===== src/rtl/dma_sched_pkg.sv =====
// rtl/dma_sched_pkg.sv - shared state encoding and DMA register map for the transfer scheduler
package dma_sched_pkg;

    typedef enum logic [2:0] {
        S_IDLE,
        S_W_START,
        S_W_SRC,
        S_W_DST,
        S_W_CNT,
        S_LOAD,
        S_WAIT,
        S_DONE
    } state_t;

    // DMA slave register map
    localparam logic [31:0] DMA_START_ADDR = 32'hF000_0000;
    localparam logic [31:0] SRC_ADDR       = 32'hF000_0004;
    localparam logic [31:0] DST_ADDR       = 32'hF000_0008;
    localparam logic [31:0] CNT_ADDR       = 32'hF000_0010;

    // START register codes: interrupt the CPU on completion, or complete silently
    localparam logic [31:0] START_IRQ    = 32'd1;
    localparam logic [31:0] START_SILENT = 32'd2;

endpackage


===== src/rtl/dma_xfer_scheduler_rr_arbiter.sv =====
// rtl/dma_xfer_scheduler_rr_arbiter.sv - combinational round-robin arbiter, search starts at ptr
module rr_arbiter #(
    parameter int N_REQ = 4,
    parameter int IW    = 2
) (
    input  logic [N_REQ-1:0] req,
    input  logic [IW-1:0]    ptr,
    output logic [N_REQ-1:0] grant,
    output logic [IW-1:0]    grant_idx
);

    int   idx;
    logic found;

    // Walk the requesters cyclically from ptr; the first pending one wins
    always_comb begin
        grant     = '0;
        grant_idx = '0;
        found     = 1'b0;
        idx       = 0;
        for (int i = 0; i < N_REQ; i++) begin
            idx = int'(ptr) + i;
            if (idx >= N_REQ) begin
                idx = idx - N_REQ;
            end
            if (!found && req[idx]) begin
                found      = 1'b1;
                grant[idx] = 1'b1;
                grant_idx  = IW'(idx);
            end
        end
    end

endmodule


===== src/rtl/dma_xfer_scheduler.sv =====
// rtl/dma_xfer_scheduler.sv - shares one DMA engine among requesters; optional WAIT watchdog via DMA_SCHED_TIMEOUT_EN
module dma_xfer_scheduler #(
    parameter int N_REQ = 4,
    parameter int AW    = 32,
    parameter int TMO_W = 16
) (
    input  logic                                      clk,
    input  logic                                      rst,
    input  logic [N_REQ-1:0]                          req_valid,
    output logic [N_REQ-1:0]                          req_ready,
    input  logic [N_REQ*AW-1:0]                       req_src,
    input  logic [N_REQ*AW-1:0]                       req_dst,
    input  logic [N_REQ*AW-1:0]                       req_cnt,
    input  logic [N_REQ-1:0]                          req_irq,
    output logic [AW-1:0]                             cfg_addr,
    output logic [AW-1:0]                             cfg_data,
    output logic                                      cfg_last,
    input  logic                                      cfg_ready,
    output logic                                      dma_load,
    input  logic                                      dma_done,
    output logic                                      busy,
    output logic [((N_REQ > 1) ? $clog2(N_REQ) : 1)-1:0] cur_id,
    output logic                                      done_id_valid,
    output logic                                      err
);

    import dma_sched_pkg::*;

    localparam int IW = (N_REQ > 1) ? $clog2(N_REQ) : 1;

    state_t          state;
    state_t          state_nxt;
    logic [IW-1:0]   ptr_q;
    logic [IW-1:0]   cur_id_q;
    logic [AW-1:0]   src_q;
    logic [AW-1:0]   dst_q;
    logic [AW-1:0]   cnt_q;
    logic            irq_q;
    logic [N_REQ-1:0] grant;
    logic [IW-1:0]   grant_idx;
    logic            grant_take;
    logic            tmo_hit;

    rr_arbiter #(
        .N_REQ (N_REQ),
        .IW    (IW)
    ) u_arb (
        .req       (req_valid),
        .ptr       (ptr_q),
        .grant     (grant),
        .grant_idx (grant_idx)
    );

    assign grant_take = (state == S_IDLE) && (|req_valid);
    assign cur_id     = cur_id_q;

`ifdef DMA_SCHED_TIMEOUT_EN
    logic [TMO_W-1:0] tmo_cnt;
    logic             err_q;

    // The counter has reached all-ones once this WAIT cycle's increment lands
    assign tmo_hit = (state == S_WAIT) && !dma_done && (tmo_cnt == ~TMO_W'(1));
    assign err     = err_q;

    // Watchdog: cleared in LOAD, counts WAIT cycles; error is sticky until reset
    always_ff @(posedge clk or posedge rst) begin
        if (rst) begin
            tmo_cnt <= '0;
            err_q   <= 1'b0;
        end else begin
            if (state == S_LOAD) begin
                tmo_cnt <= '0;
            end else if (state == S_WAIT) begin
                tmo_cnt <= tmo_cnt + TMO_W'(1);
            end
            if (tmo_hit) begin
                err_q <= 1'b1;
            end
        end
    end
`else
    assign tmo_hit = 1'b0;
    assign err     = 1'b0;
`endif

    // State register
    always_ff @(posedge clk or posedge rst) begin
        if (rst) begin
            state <= S_IDLE;
        end else begin
            state <= state_nxt;
        end
    end

    // Latch the winning descriptor at grant; advance the pointer past the served requester
    always_ff @(posedge clk or posedge rst) begin
        if (rst) begin
            ptr_q    <= '0;
            cur_id_q <= '0;
            src_q    <= '0;
            dst_q    <= '0;
            cnt_q    <= '0;
            irq_q    <= 1'b0;
        end else begin
            if (grant_take) begin
                cur_id_q <= grant_idx;
                src_q    <= req_src[int'(grant_idx)*AW +: AW];
                dst_q    <= req_dst[int'(grant_idx)*AW +: AW];
                cnt_q    <= req_cnt[int'(grant_idx)*AW +: AW];
                irq_q    <= req_irq[grant_idx];
            end
            if (state == S_DONE) begin
                ptr_q <= (int'(cur_id_q) == N_REQ - 1) ? '0 : cur_id_q + IW'(1);
            end
        end
    end

    // Next state and outputs: register programming replay, load handshake, completion
    always_comb begin
        state_nxt     = state;
        req_ready     = '0;
        cfg_addr      = '0;
        cfg_data      = '0;
        cfg_last      = 1'b0;
        dma_load      = 1'b0;
        done_id_valid = 1'b0;
        busy          = (state != S_IDLE);
        case (state)
            S_IDLE: begin
                if (!rst && (|req_valid)) begin
                    req_ready = grant;
                    state_nxt = S_W_START;
                end
            end
            S_W_START: begin
                cfg_addr = AW'(DMA_START_ADDR);
                cfg_data = irq_q ? AW'(START_IRQ) : AW'(START_SILENT);
                cfg_last = 1'b1;
                if (cfg_ready) state_nxt = S_W_SRC;
            end
            S_W_SRC: begin
                cfg_addr = AW'(SRC_ADDR);
                cfg_data = src_q;
                cfg_last = 1'b1;
                if (cfg_ready) state_nxt = S_W_DST;
            end
            S_W_DST: begin
                cfg_addr = AW'(DST_ADDR);
                cfg_data = dst_q;
                cfg_last = 1'b1;
                if (cfg_ready) state_nxt = S_W_CNT;
            end
            S_W_CNT: begin
                cfg_addr = AW'(CNT_ADDR);
                cfg_data = cnt_q;
                cfg_last = 1'b1;
                if (cfg_ready) state_nxt = S_LOAD;
            end
            S_LOAD: begin
                dma_load  = 1'b1;
                state_nxt = S_WAIT;
            end
            S_WAIT: begin
                dma_load = 1'b1;
                if (dma_done || tmo_hit) state_nxt = S_DONE;
            end
            S_DONE: begin
                done_id_valid = 1'b1;
                state_nxt     = S_IDLE;
            end
            default: begin
                state_nxt = S_IDLE;
            end
        endcase
    end

endmodule


===== config.mk =====
export PLATFORM = asap7
export DESIGN_NAME = dma_xfer_scheduler
export DESIGN_NICKNAME = d
export VERILOG_FILES = /design/src/rtl/dma_sched_pkg.sv /design/src/rtl/dma_xfer_scheduler_rr_arbiter.sv /design/src/rtl/dma_xfer_scheduler.sv
export SDC_FILE = /design/constraint.sdc
export NUM_CORES = 1
export LEC_CHECK = 0
export ABC_CLOCK_PERIOD_IN_PS = 900
export BUFFER_PORTS_ARGS = -buffer_cell BUFx4_ASAP7_75t_R
export CELL_PAD_IN_SITES_DETAIL_PLACEMENT = 1
export CELL_PAD_IN_SITES_GLOBAL_PLACEMENT = 1
export CORE_MARGIN = 1.5
export CORE_UTILIZATION = 38
export CORNER = TC
export DETAILED_ROUTE_END_ITERATION = 12
export GPL_TIMING_DRIVEN = 0
export HOLD_SLACK_MARGIN = 3.0
export PLACE_DENSITY = 0.92
export RECOVER_POWER = 100
export SYNTH_ARGS = -nofsm -noshare
export SYNTH_HDL_FRONTEND = slang
export SYNTH_SLANG_ARGS = --single-unit

===== constraint.sdc =====
# times in ps, capacitances in fF
create_clock -name clk -period 900 [get_ports clk]
set_clock_uncertainty 5 [all_clocks]
set_input_delay 180 -clock clk [delete_from_list [all_inputs] [get_ports clk]]
set_output_delay 180 -clock clk [all_outputs]
set_load 0.5 [all_outputs]

Yosys cells after proc, flatten, opt, wreduce, memory -nomap -nowiden
Index checks and enable logic that the tools add are counted.
{ "word_totals": {"elab_cells": 120, "register_bits": 104, "out_inout_bits": 75} }
{ "classes": {"n_bitwise": 3, "add_sub_neg": 8, "n_eq_ne": 14, "reduce_logical": 19, "mux": 53, "magnitude_cmp": 13, "shift": 3} }
{ "op_table": {"columns": ["operator", "n"], "rows": [
  ["128-bit by 8-bit variable part select with 32-bit output", 3],
  ["32-bit case mux with 4 select lines", 2],
  ["32-bit by 1-bit >= comparator with 1-bit output, second input constant", 4],
  ["32-bit by 4-bit < comparator with 1-bit output, second input constant", 4],
  ["32-bit two-way mux", 4],
  ["32-bit by 4-bit >= comparator with 1-bit output, second input constant", 3],
  ["32-bit by 4-bit subtractor with 32-bit output, second input constant", 3],
  ["4-bit two-way mux", 6],
  ["3-bit case mux with 8 select lines", 1],
  ["1-bit two-way mux", 19],
  ["3-bit two-way mux", 6],
  ["3-bit equality test, second input constant", 4],
  ["2-bit two-way mux", 6],
  ["4-bit OR", 3],
  ["1-bit binary-select mux with 2-bit select", 5],
  ["2-bit inequality test, second input constant", 5],
  ["1-bit logical AND", 9],
  ["1-bit demux with 2-bit select", 4],
  ["4-bit OR reduction", 2],
  ["2-bit by 2-bit adder with 3-bit output, second input constant", 2],
  ["3-bit by 2-bit equality test with 1-bit output, second input constant", 2],
  ["6-bit AND reduction", 1],
  ["1-bit zero test", 4],
  ["2-bit by 3-bit subtractor with 4-bit output, second input constant", 1],
  ["10 further kinds", 10]
]} }

Logic depth before layout (Yosys ltp)
Gate-level depths: netlist of run 1.
{ "depth": {"word_depth": 17, "depth_mapped": 10} }

Hierarchy
From an unflattened synthesis of run 1, not the netlist that was laid out.
{ "unflattened": {"hier_cells": 1148, "area_unflattened_um2": 135.871} }
{ "modules_own_cells": {"columns": ["mod", "instances", "area_each_um2", "seq_area_each_um2", "cells_per_inst"], "rows": [
  ["dma_xfer_scheduler", 1, 132.707, 39.424, 1120],
  ["rr_arbiter", 1, 3.164, 0.000, 28]
]} }

Least setup slack after synthesis of run 1
Ideal clock, no wire load.
{ "synth_timing": {"kind": "input to output", "start": "input port rst", "end": "output port req_ready[3]", "stages": 3, "path_slack_ps": 93.4, "n_path_buf": 0, "arrival_time_ps": 621.6, "cell_sequence": "INVx1 > AND3x1 > AND4x1"} }
{ "synth_between": {"elab_chain_len": 4} }
{ "synth_lines": {"columns": ["element", "line_no", "text"], "rows": [
  ["start: declaration", "dma_xfer_scheduler.sv:8", "input logic rst,"],
  ["1-bit zero test", "dma_xfer_scheduler.sv:130", "if (!rst && (|req_valid)) begin"],
  ["1-bit logical AND", "dma_xfer_scheduler.sv:130", null],
  ["4-bit two-way mux", "dma_xfer_scheduler.sv:130", null],
  ["4-bit two-way mux", "dma_xfer_scheduler.sv:128", "case (state)"],
  ["end: declaration", "dma_xfer_scheduler.sv:10", "output logic [N_REQ-1:0] req_ready,"]
]} }
No other way between the ends.

Final worst setup path of run 1
Ends and elaborated chain as after synthesis.

==> results of run 1 <==
[per-stage QoR]
stage	cell area, µm²	setup TNS (ps)
2_1_floorplan	151	0
3_3_place_gp	201	-218
3_5_place_dp	201	0
4_1_cts	204	0
5_1_grt	203	0
6_report	203	0
[layout make-up]
class                   count  area, µm²
fillers                  2819        177
multi-input cells         839       89.5
repair buffers            443       45.2
flip-flops and latches    104       39.4
plain buffers             198       15.6
tie cells                 130       5.69
well taps                 144       4.20
clock inverters             7       1.44
clock buffers               9      0.919
inverters                  19      0.889
[Yosys cell counts (2+ instances only)]
master / n / area (µm²)
OAI22x1: 32 / 4.67
XNOR2x2: 3 / 0.481
AND3x1: 6 / 0.525
BUFx6f: 12 / 1.75
BUFx2: 161 / 11.7
INVx2: 2 / 0.117
OA211x2: 390 / 45.5
OR4x1: 97 / 9.90
OAI21x1: 2 / 0.233
AO222x2: 2 / 0.350
BUFx3: 21 / 1.84
NAND2x2: 2 / 0.292
AOI21x1: 2 / 0.233
NOR2x1: 4 / 0.350
OR2x2: 4 / 0.350
OR3x1: 2 / 0.175
INVx1: 16 / 0.700
DFFASRHQNx1: 104 / 39.4
AO22x1: 3 / 0.394
AO21x1: 141 / 12.3
BUFx4f: 4 / 0.467
XOR2x2: 2 / 0.321
AND2x2: 33 / 2.89
OA21x2: 7 / 0.714
NAND2x1: 101 / 8.84
[final timing paths]
kind	start	to	slack (ps)	depth (start not counted)
max	rst	req_ready[3]	172	6
min	cur_id[1]$_DFFE_PP0P_	cur_id[1]$_DFFE_PP0P_	76	2
max reg2reg	ptr_q[0]$_DFFE_PP0P_	cnt_q[17]$_DFFE_PP0P_	452	8
min reg2reg	cur_id[1]$_DFFE_PP0P_	cur_id[1]$_DFFE_PP0P_	76	2
max in group asynchronous	rst	ptr_q[0]$_DFFE_PP0P_	570	3
min in group asynchronous	rst	cnt_q[27]$_DFFE_PP0P_	149	2
[logic make-up after synthesis]
group,after synthesis,synth area share
XOR/XNOR,5,0.00550
AND/OR/NAND/NOR,251,0.161
buffers and inverters,217,0.115
AO/OA/AOI/OAI,583,0.447
flip-flops,104,0.271
other,2,0.000600
[power by group through the flow]
| stage | Combinational [mW] | Sequential (mW) | Clock, mW |
|---|---|---|---|
| CTS | 1.00 | 0.313 | 0.0797 |
| detailed placement | 1.00 | 0.317 | 0 |
| finish | 1.00 | 0.312 | 0.0795 |
| floorplan | 0.748 | 0.297 | 0 |
| global route | 1.04 | 0.316 | 0.0834 |
| global placement | 0.984 | 0.318 | 0 |
[critical path, delay by kind of cell]
family                 cells  cell delay, ps
and+or+nand+nor            2              95
buffers and inverters      4             242
[metal layers]
layer | track usage | vias up
M7 | 0 | -
M3 | 0.281 | 1377
M5 | 0.0515 | 2
M1 | - | 5530
M2 | 0.297 | 8240
M4 | 0.0651 | 311
M6 | 0 | 0
[registers in the layout, summed over array words and instances, names as in the netlist]
name,flops
ptr_q,2
src_q,32
cur_id,2
dst_q,32
state,3
cnt_q,32
irq_q,1
==> flow_metrics.py, run 1 <==
metrics = {
    "run_status": {
        "status": "complete, no violations",
    },
    "yosys": {
        "yosysWarnings": 1,
        "synth_area_um2": 146,
        "ys_types": 34,
        "ys_seq_area_frac": 0.271,
        "avgSynthCellArea_um2": 0.125,
        "synthFlopType": "DFFASRHQNx1",
        "ys_seq_elements": 104,
        "ys_async_sr_fraction": 1.00,
        "synth_cells": 1162,
    },
    "finish": {
        "final_common_cell": "BUFx4",
        "mostFrequentLayoutCells": "BUFx4, OA211x2, BUFx2",
        "nets": 2140,
        "area_delta_synth_final_pct": 39.2,
        "n_antenna_cell": 0,
        "drive_gt1_frac": 0.631,
        "utilization": 0.534,
        "layout.cells.non_filler": 1893,
    },
    "timing": {
        "maxSlewViolCount": 0,
        "finalCritPeriodShare": 0.808,
        "setup_violations": 0,
        "worst_pin_slew_ps": 212,
        "layout_setup_ws_ps": 172,
        "hold_viol": 0,
        "rsz0062_at_grt": "false",
        "fmax_mhz": 1370,
        "hold_ws_ps": 76.3,
        "max_slew_margin": 0.337,
        "finalCriticalPeriod_ps": 728,
    },
    "clock_tree": {
        "cts_root_buf": "BUFx4",
        "postCtsSetupBuffers": 0,
        "post_cts_resize_count": 0,
        "worstSkewPairLatency_ps": 71,
        "clk_pin_slew_ps": 35,
        "cts_buffers": 9,
        "clockBufferDepth": 2,
        "cts.sinks": 104,
        "cts_tree": "built",
        "h-tree-depth": 3,
        "holdBufCountCts": 0,
    },
    "route": {
        "ant_nets": 0,
        "dr.max_layer_used": "M6",
        "drc": 0,
        "routedWlPerCell_um": 3.31,
        "drt_pass1_iterations": 6,
        "vias": 15500,
        "drt_iter0_drc": 428,
        "wl_m3_um": 2920,
        "wl_um": 6270,
        "m2_length_um": 2040,
        "route.m4.wl_um": 904,
        "avgViaCountPerCell": 8.17,
    },
    "grt": {
        "grt_util_all_layers": 0.142,
        "overflow": 0,
        "first_global_vias": 14400,
        "grt_pass1_wl_um": 8830,
        "grt_start_max_net_pins": 48,
    },
    "placement": {
        "place_congestion": 0.613,
        "dp_cells": 1877,
        "dp_slack_ps": 319,
        "port_buffers": 441,
        "dp_hpwl_um": 5240,
    },
    "worst_setup_path": {
        "path_cells": "BUFx4 > INVx1 > BUFx2 > AND3x1 > AND4x1 > BUFx4",
        "arrival_ps": 543,
        "cp_slowest_cell": "BUFx2",
        "cp_max_fo": 47,
        "crit_top_cell": "BUFx4",
        "crit_type": "input pin to output port",
        "worst_setup_path_start_kind": "input pin",
        "max_stage_delay_ps": 122,
        "worstPathRequired_ps": 715,
        "end_kind": "output port",
    },
    "die": {
        "coreArea_um2": 380,
        "die_y_um": 22.6,
        "io_pins": 471,
        "initial_core_util": 0.383,
        "die_area_um2": 510,
        "fp.dieW_um": 22.6,
        "row_count": 72,
    },
    "power_and_ir_drop": {
        "p_switching_mw": 0.586,
        "vdd_drop_max_mv": 2.01,
        "swShare": 0.420,
        "power_mw": 1.39,
        "p_leak_nw": 169,
        "pwr-share-clk": 0.057,
        "pwr-share-comb": 0.719,
        "p_seq_frac": 0.224,
        "cellPowerDensity_mw_per_mm2": 6880,
        "p_int_mw": 0.809,
    },
    "run": {
        "maxCapViolCount": 0,
    },
    "min_path": {
        "hp-class": "register to register",
    },
}
Note: power is estimated with default switching activity, not from simulation.
==> run 2, diff against run 1 <==
--- a/config.mk
+++ b/config.mk
@@ -5,12 +5,13 @@
 export SDC_FILE = /design/constraint.sdc
 export NUM_CORES = 1
 export LEC_CHECK = 0
-export ABC_CLOCK_PERIOD_IN_PS = 900
+export ABC_AREA = 1
+export ABC_CLOCK_PERIOD_IN_PS = 720
 export BUFFER_PORTS_ARGS = -buffer_cell BUFx4_ASAP7_75t_R
 export CELL_PAD_IN_SITES_DETAIL_PLACEMENT = 1
 export CELL_PAD_IN_SITES_GLOBAL_PLACEMENT = 1
 export CORE_MARGIN = 1.5
-export CORE_UTILIZATION = 38
+export CORE_UTILIZATION = 39
 export CORNER = TC
 export DETAILED_ROUTE_END_ITERATION = 12
 export GPL_TIMING_DRIVEN = 0
==> constraint.sdc (replaced) <==
# times in ps, capacitances in fF
create_clock -name clk -period 720 [get_ports clk]
set_clock_uncertainty 5 [all_clocks]
set_input_delay 144 -clock clk [delete_from_list [all_inputs] [get_ports clk]]
set_output_delay 144 -clock clk [all_outputs]
set_load 0.5 [all_outputs]
==> flow_metrics.py, run 2 <==
metrics = {
    "clock_tree": {
        "h-tree-depth": 3,
        "cts_buffers": 9,
        "clk_pin_slew_ps": 32,
        "clockBufferDepth": 2,
        "post_cts_resize_count": 0,
        "cts_root_buf": "BUFx4",
        "holdBufCountCts": 0,
        "postCtsSetupBuffers": 0,
        "worstSkewPairLatency_ps": 68,
        "cts_tree": "built",
        "cts.sinks": 104,
    },
    "yosys": {
        "ys_top_cells_by_count": "OAI21x1, NAND2x1, AND3x1",
        "synth_cells": 1505,
        "ys_seq_area_frac": 0.230,
        "synth_area_leaders": "OAI21x1, DFFASRHQNx1, NAND2x1",
        "synth_area_leader_cell": "OAI21x1",
        "ys_async_sr_fraction": 1.00,
        "ys_seq_elements": 104,
        "yosysWarnings": 1,
        "avgSynthCellArea_um2": 0.114,
        "yosysTopAreaCellShare": 0.253,
        "synthFlopType": "DFFASRHQNx1",
        "ys_types": 33,
        "synth.most_common_cell": "OAI21x1",
        "synth_area_um2": 171,
    },
    "placement": {
        "dp_hpwl_um": 5580,
        "port_buffers": 444,
        "place_area_um2": 227,
        "dp_cells": 2233,
        "place_congestion": 0.622,
    },
    "die": {
        "initial_core_util": 0.394,
        "row_count": 77,
        "die_area_um2": 574,
        "fp.dieW_um": 24.0,
        "io_pins": 471,
        "die_y_um": 24.0,
        "coreArea_um2": 434,
    },
    "worst_setup_path": {
        "cp_slowest_cell": "INVx1",
        "cp_max_fo": 10,
        "worst_setup_path_start_kind": "register",
        "crit_type": "register to register",
        "cp_top_family": "buffers and inverters",
        "arrival_ps": 677,
        "max_stage_delay_ps": 76,
        "critPathBufInv": 5,
        "end_kind": "register",
        "worstPathRequired_ps": 765,
        "path_cells": "BUFx2 > INVx1 > NOR2x2 > NOR2x1 > NOR2x2 > OAI21x1 > NOR2x1 > NAND2x1 > NAND2x1 > INVx1 > BUFx6f > BUFx2 > NAND2x1 > NOR2x1 > OAI21x1",
    },
    "route": {
        "wl_um": 6500,
        "wl_m3_um": 3020,
        "route.m4.wl_um": 789,
        "m2_length_um": 2210,
        "avgViaCountPerCell": 7.31,
        "ant_nets": 0,
        "drt_iter0_drc": 258,
        "vias": 16500,
        "drt_pass1_iterations": 4,
        "drc": 0,
        "routedWlPerCell_um": 2.89,
    },
    "timing": {
        "setup_violations": 0,
        "finalCriticalPeriod_ps": 633,
        "max_slew_margin": 0.234,
        "maxSlewViolCount": 0,
        "worst_pin_slew_ps": 245,
        "finalCritPeriodShare": 0.879,
        "fmax_mhz": 1580,
        "rsz0062_at_grt": "false",
        "hold_viol": 0,
    },
    "finish": {
        "mostFrequentLayoutCells": "BUFx4, OAI21x1, NAND2x1",
        "fin_area_um2": 229,
        "layout.cells.non_filler": 2249,
        "final_common_cell": "BUFx4",
        "seq_area_um2": 39.4,
        "n_antenna_cell": 0,
        "drive_gt1_frac": 0.318,
        "multi_input_area_um2": 114,
        "nets": 2486,
        "area_delta_synth_final_pct": 33.6,
        "reg_top3": "cnt_q x32, dst_q x32, src_q x32",
        "n_fill_cell": 3320,
    },
    "run": {
        "maxCapViolCount": 0,
    },
    "grt": {
        "grt_start_max_net_pins": 46,
        "first_global_vias": 15600,
        "overflow": 0,
        "grt_pass1_wl_um": 9450,
        "grt_util_all_layers": 0.132,
    },
    "min_path": {
        "hp-class": "register to register",
    },
    "run_status": {
        "status": "complete, no violations",
    },
}
-- run 2: changes by cell type after synthesis, moves of 96 or more --
| cell | change |
|---|---|
| OR4x1 | -96 |
| OAI21x1 | +370 |
| NOR2x1 | +162 |
| NAND2x1 | +96 |
| AND3x1 | +183 |
| OA211x2 | -390 |
-- run 2: kinds of logic after synthesis --
logic type             after synthesis  share of synthesized area
XOR/XNOR                             5                    0.00468
AO/OA/AOI/OAI                      551                      0.365
buffers and inverters              272                      0.105
flip-flops                         104                      0.230
AND/OR/NAND/NOR                    571                      0.294
other                                2                   0.000511
-- run 2: metal layers --
| layer | up-vias | global-route usage |
|---|---|---|
| M7 | - | 0 |
| M5 | 4 | 0.0582 |
| M3 | 1174 | 0.261 |
| M2 | 8840 | 0.280 |
| M4 | 326 | 0.0488 |
| M1 | 6107 | - |
| M6 | 0 | 0 |
-- run 2: area by class of cell --
class,count,share of cell area
buffer,175,0.0588
clock inverter,5,0.00344
multi-input combinational,1127,0.497
clock buffer,11,0.00567
sequential,104,0.172
tie,130,0.0249
timing repair buffer,446,0.200
tap,154,0.0196
inverter,97,0.0187
-- run 2: worst paths after layout --
path / endpoint / slack (ps) / startpoint / cells after the start
max: cnt_q[5]$_DFFE_PP0P_ / 87 / ptr_q[0]$_DFFE_PP0P_ / 15
min: src_q[20]$_DFFE_PP0P_ / 62 / src_q[20]$_DFFE_PP0P_ / 2
max reg2reg: cnt_q[5]$_DFFE_PP0P_ / 87 / ptr_q[0]$_DFFE_PP0P_ / 15
min reg2reg: src_q[20]$_DFFE_PP0P_ / 62 / src_q[20]$_DFFE_PP0P_ / 2
max in group asynchronous: src_q[29]$_DFFE_PP0P_ / 397 / rst / 3
min in group asynchronous: dst_q[9]$_DFFE_PP0P_ / 130 / rst / 2
-- run 2: stage by stage --
| stage | setup WS (ps) | hold WS (ps) | util | TNS [ps] |
|---|---|---|---|---|
| 6_report | 87.4 | 61.9 | 0.526 | 0 |
| 3_3_place_gp | -153 | 63.4 | 0.522 | -652 |
| 3_5_place_dp | 145 | 63.6 | 0.524 | 0 |
| 4_1_cts | 133 | 62.5 | 0.528 | 0 |
| 2_1_floorplan | 10.3 | 61.7 | - | 0 |
| 5_1_grt | 59.5 | 64.6 | 0.526 | 0 |
-- run 2: tightest hold or removal path, cell delays in order (launching register included) --
cell and delay [ps]:
DFFASRHQNx1 60, AO21x1 19, OAI21x1 8
Power of run 2 is not shown: default switching activity piles up to over one toggle a cycle in this logic, so the estimate is an artifact.
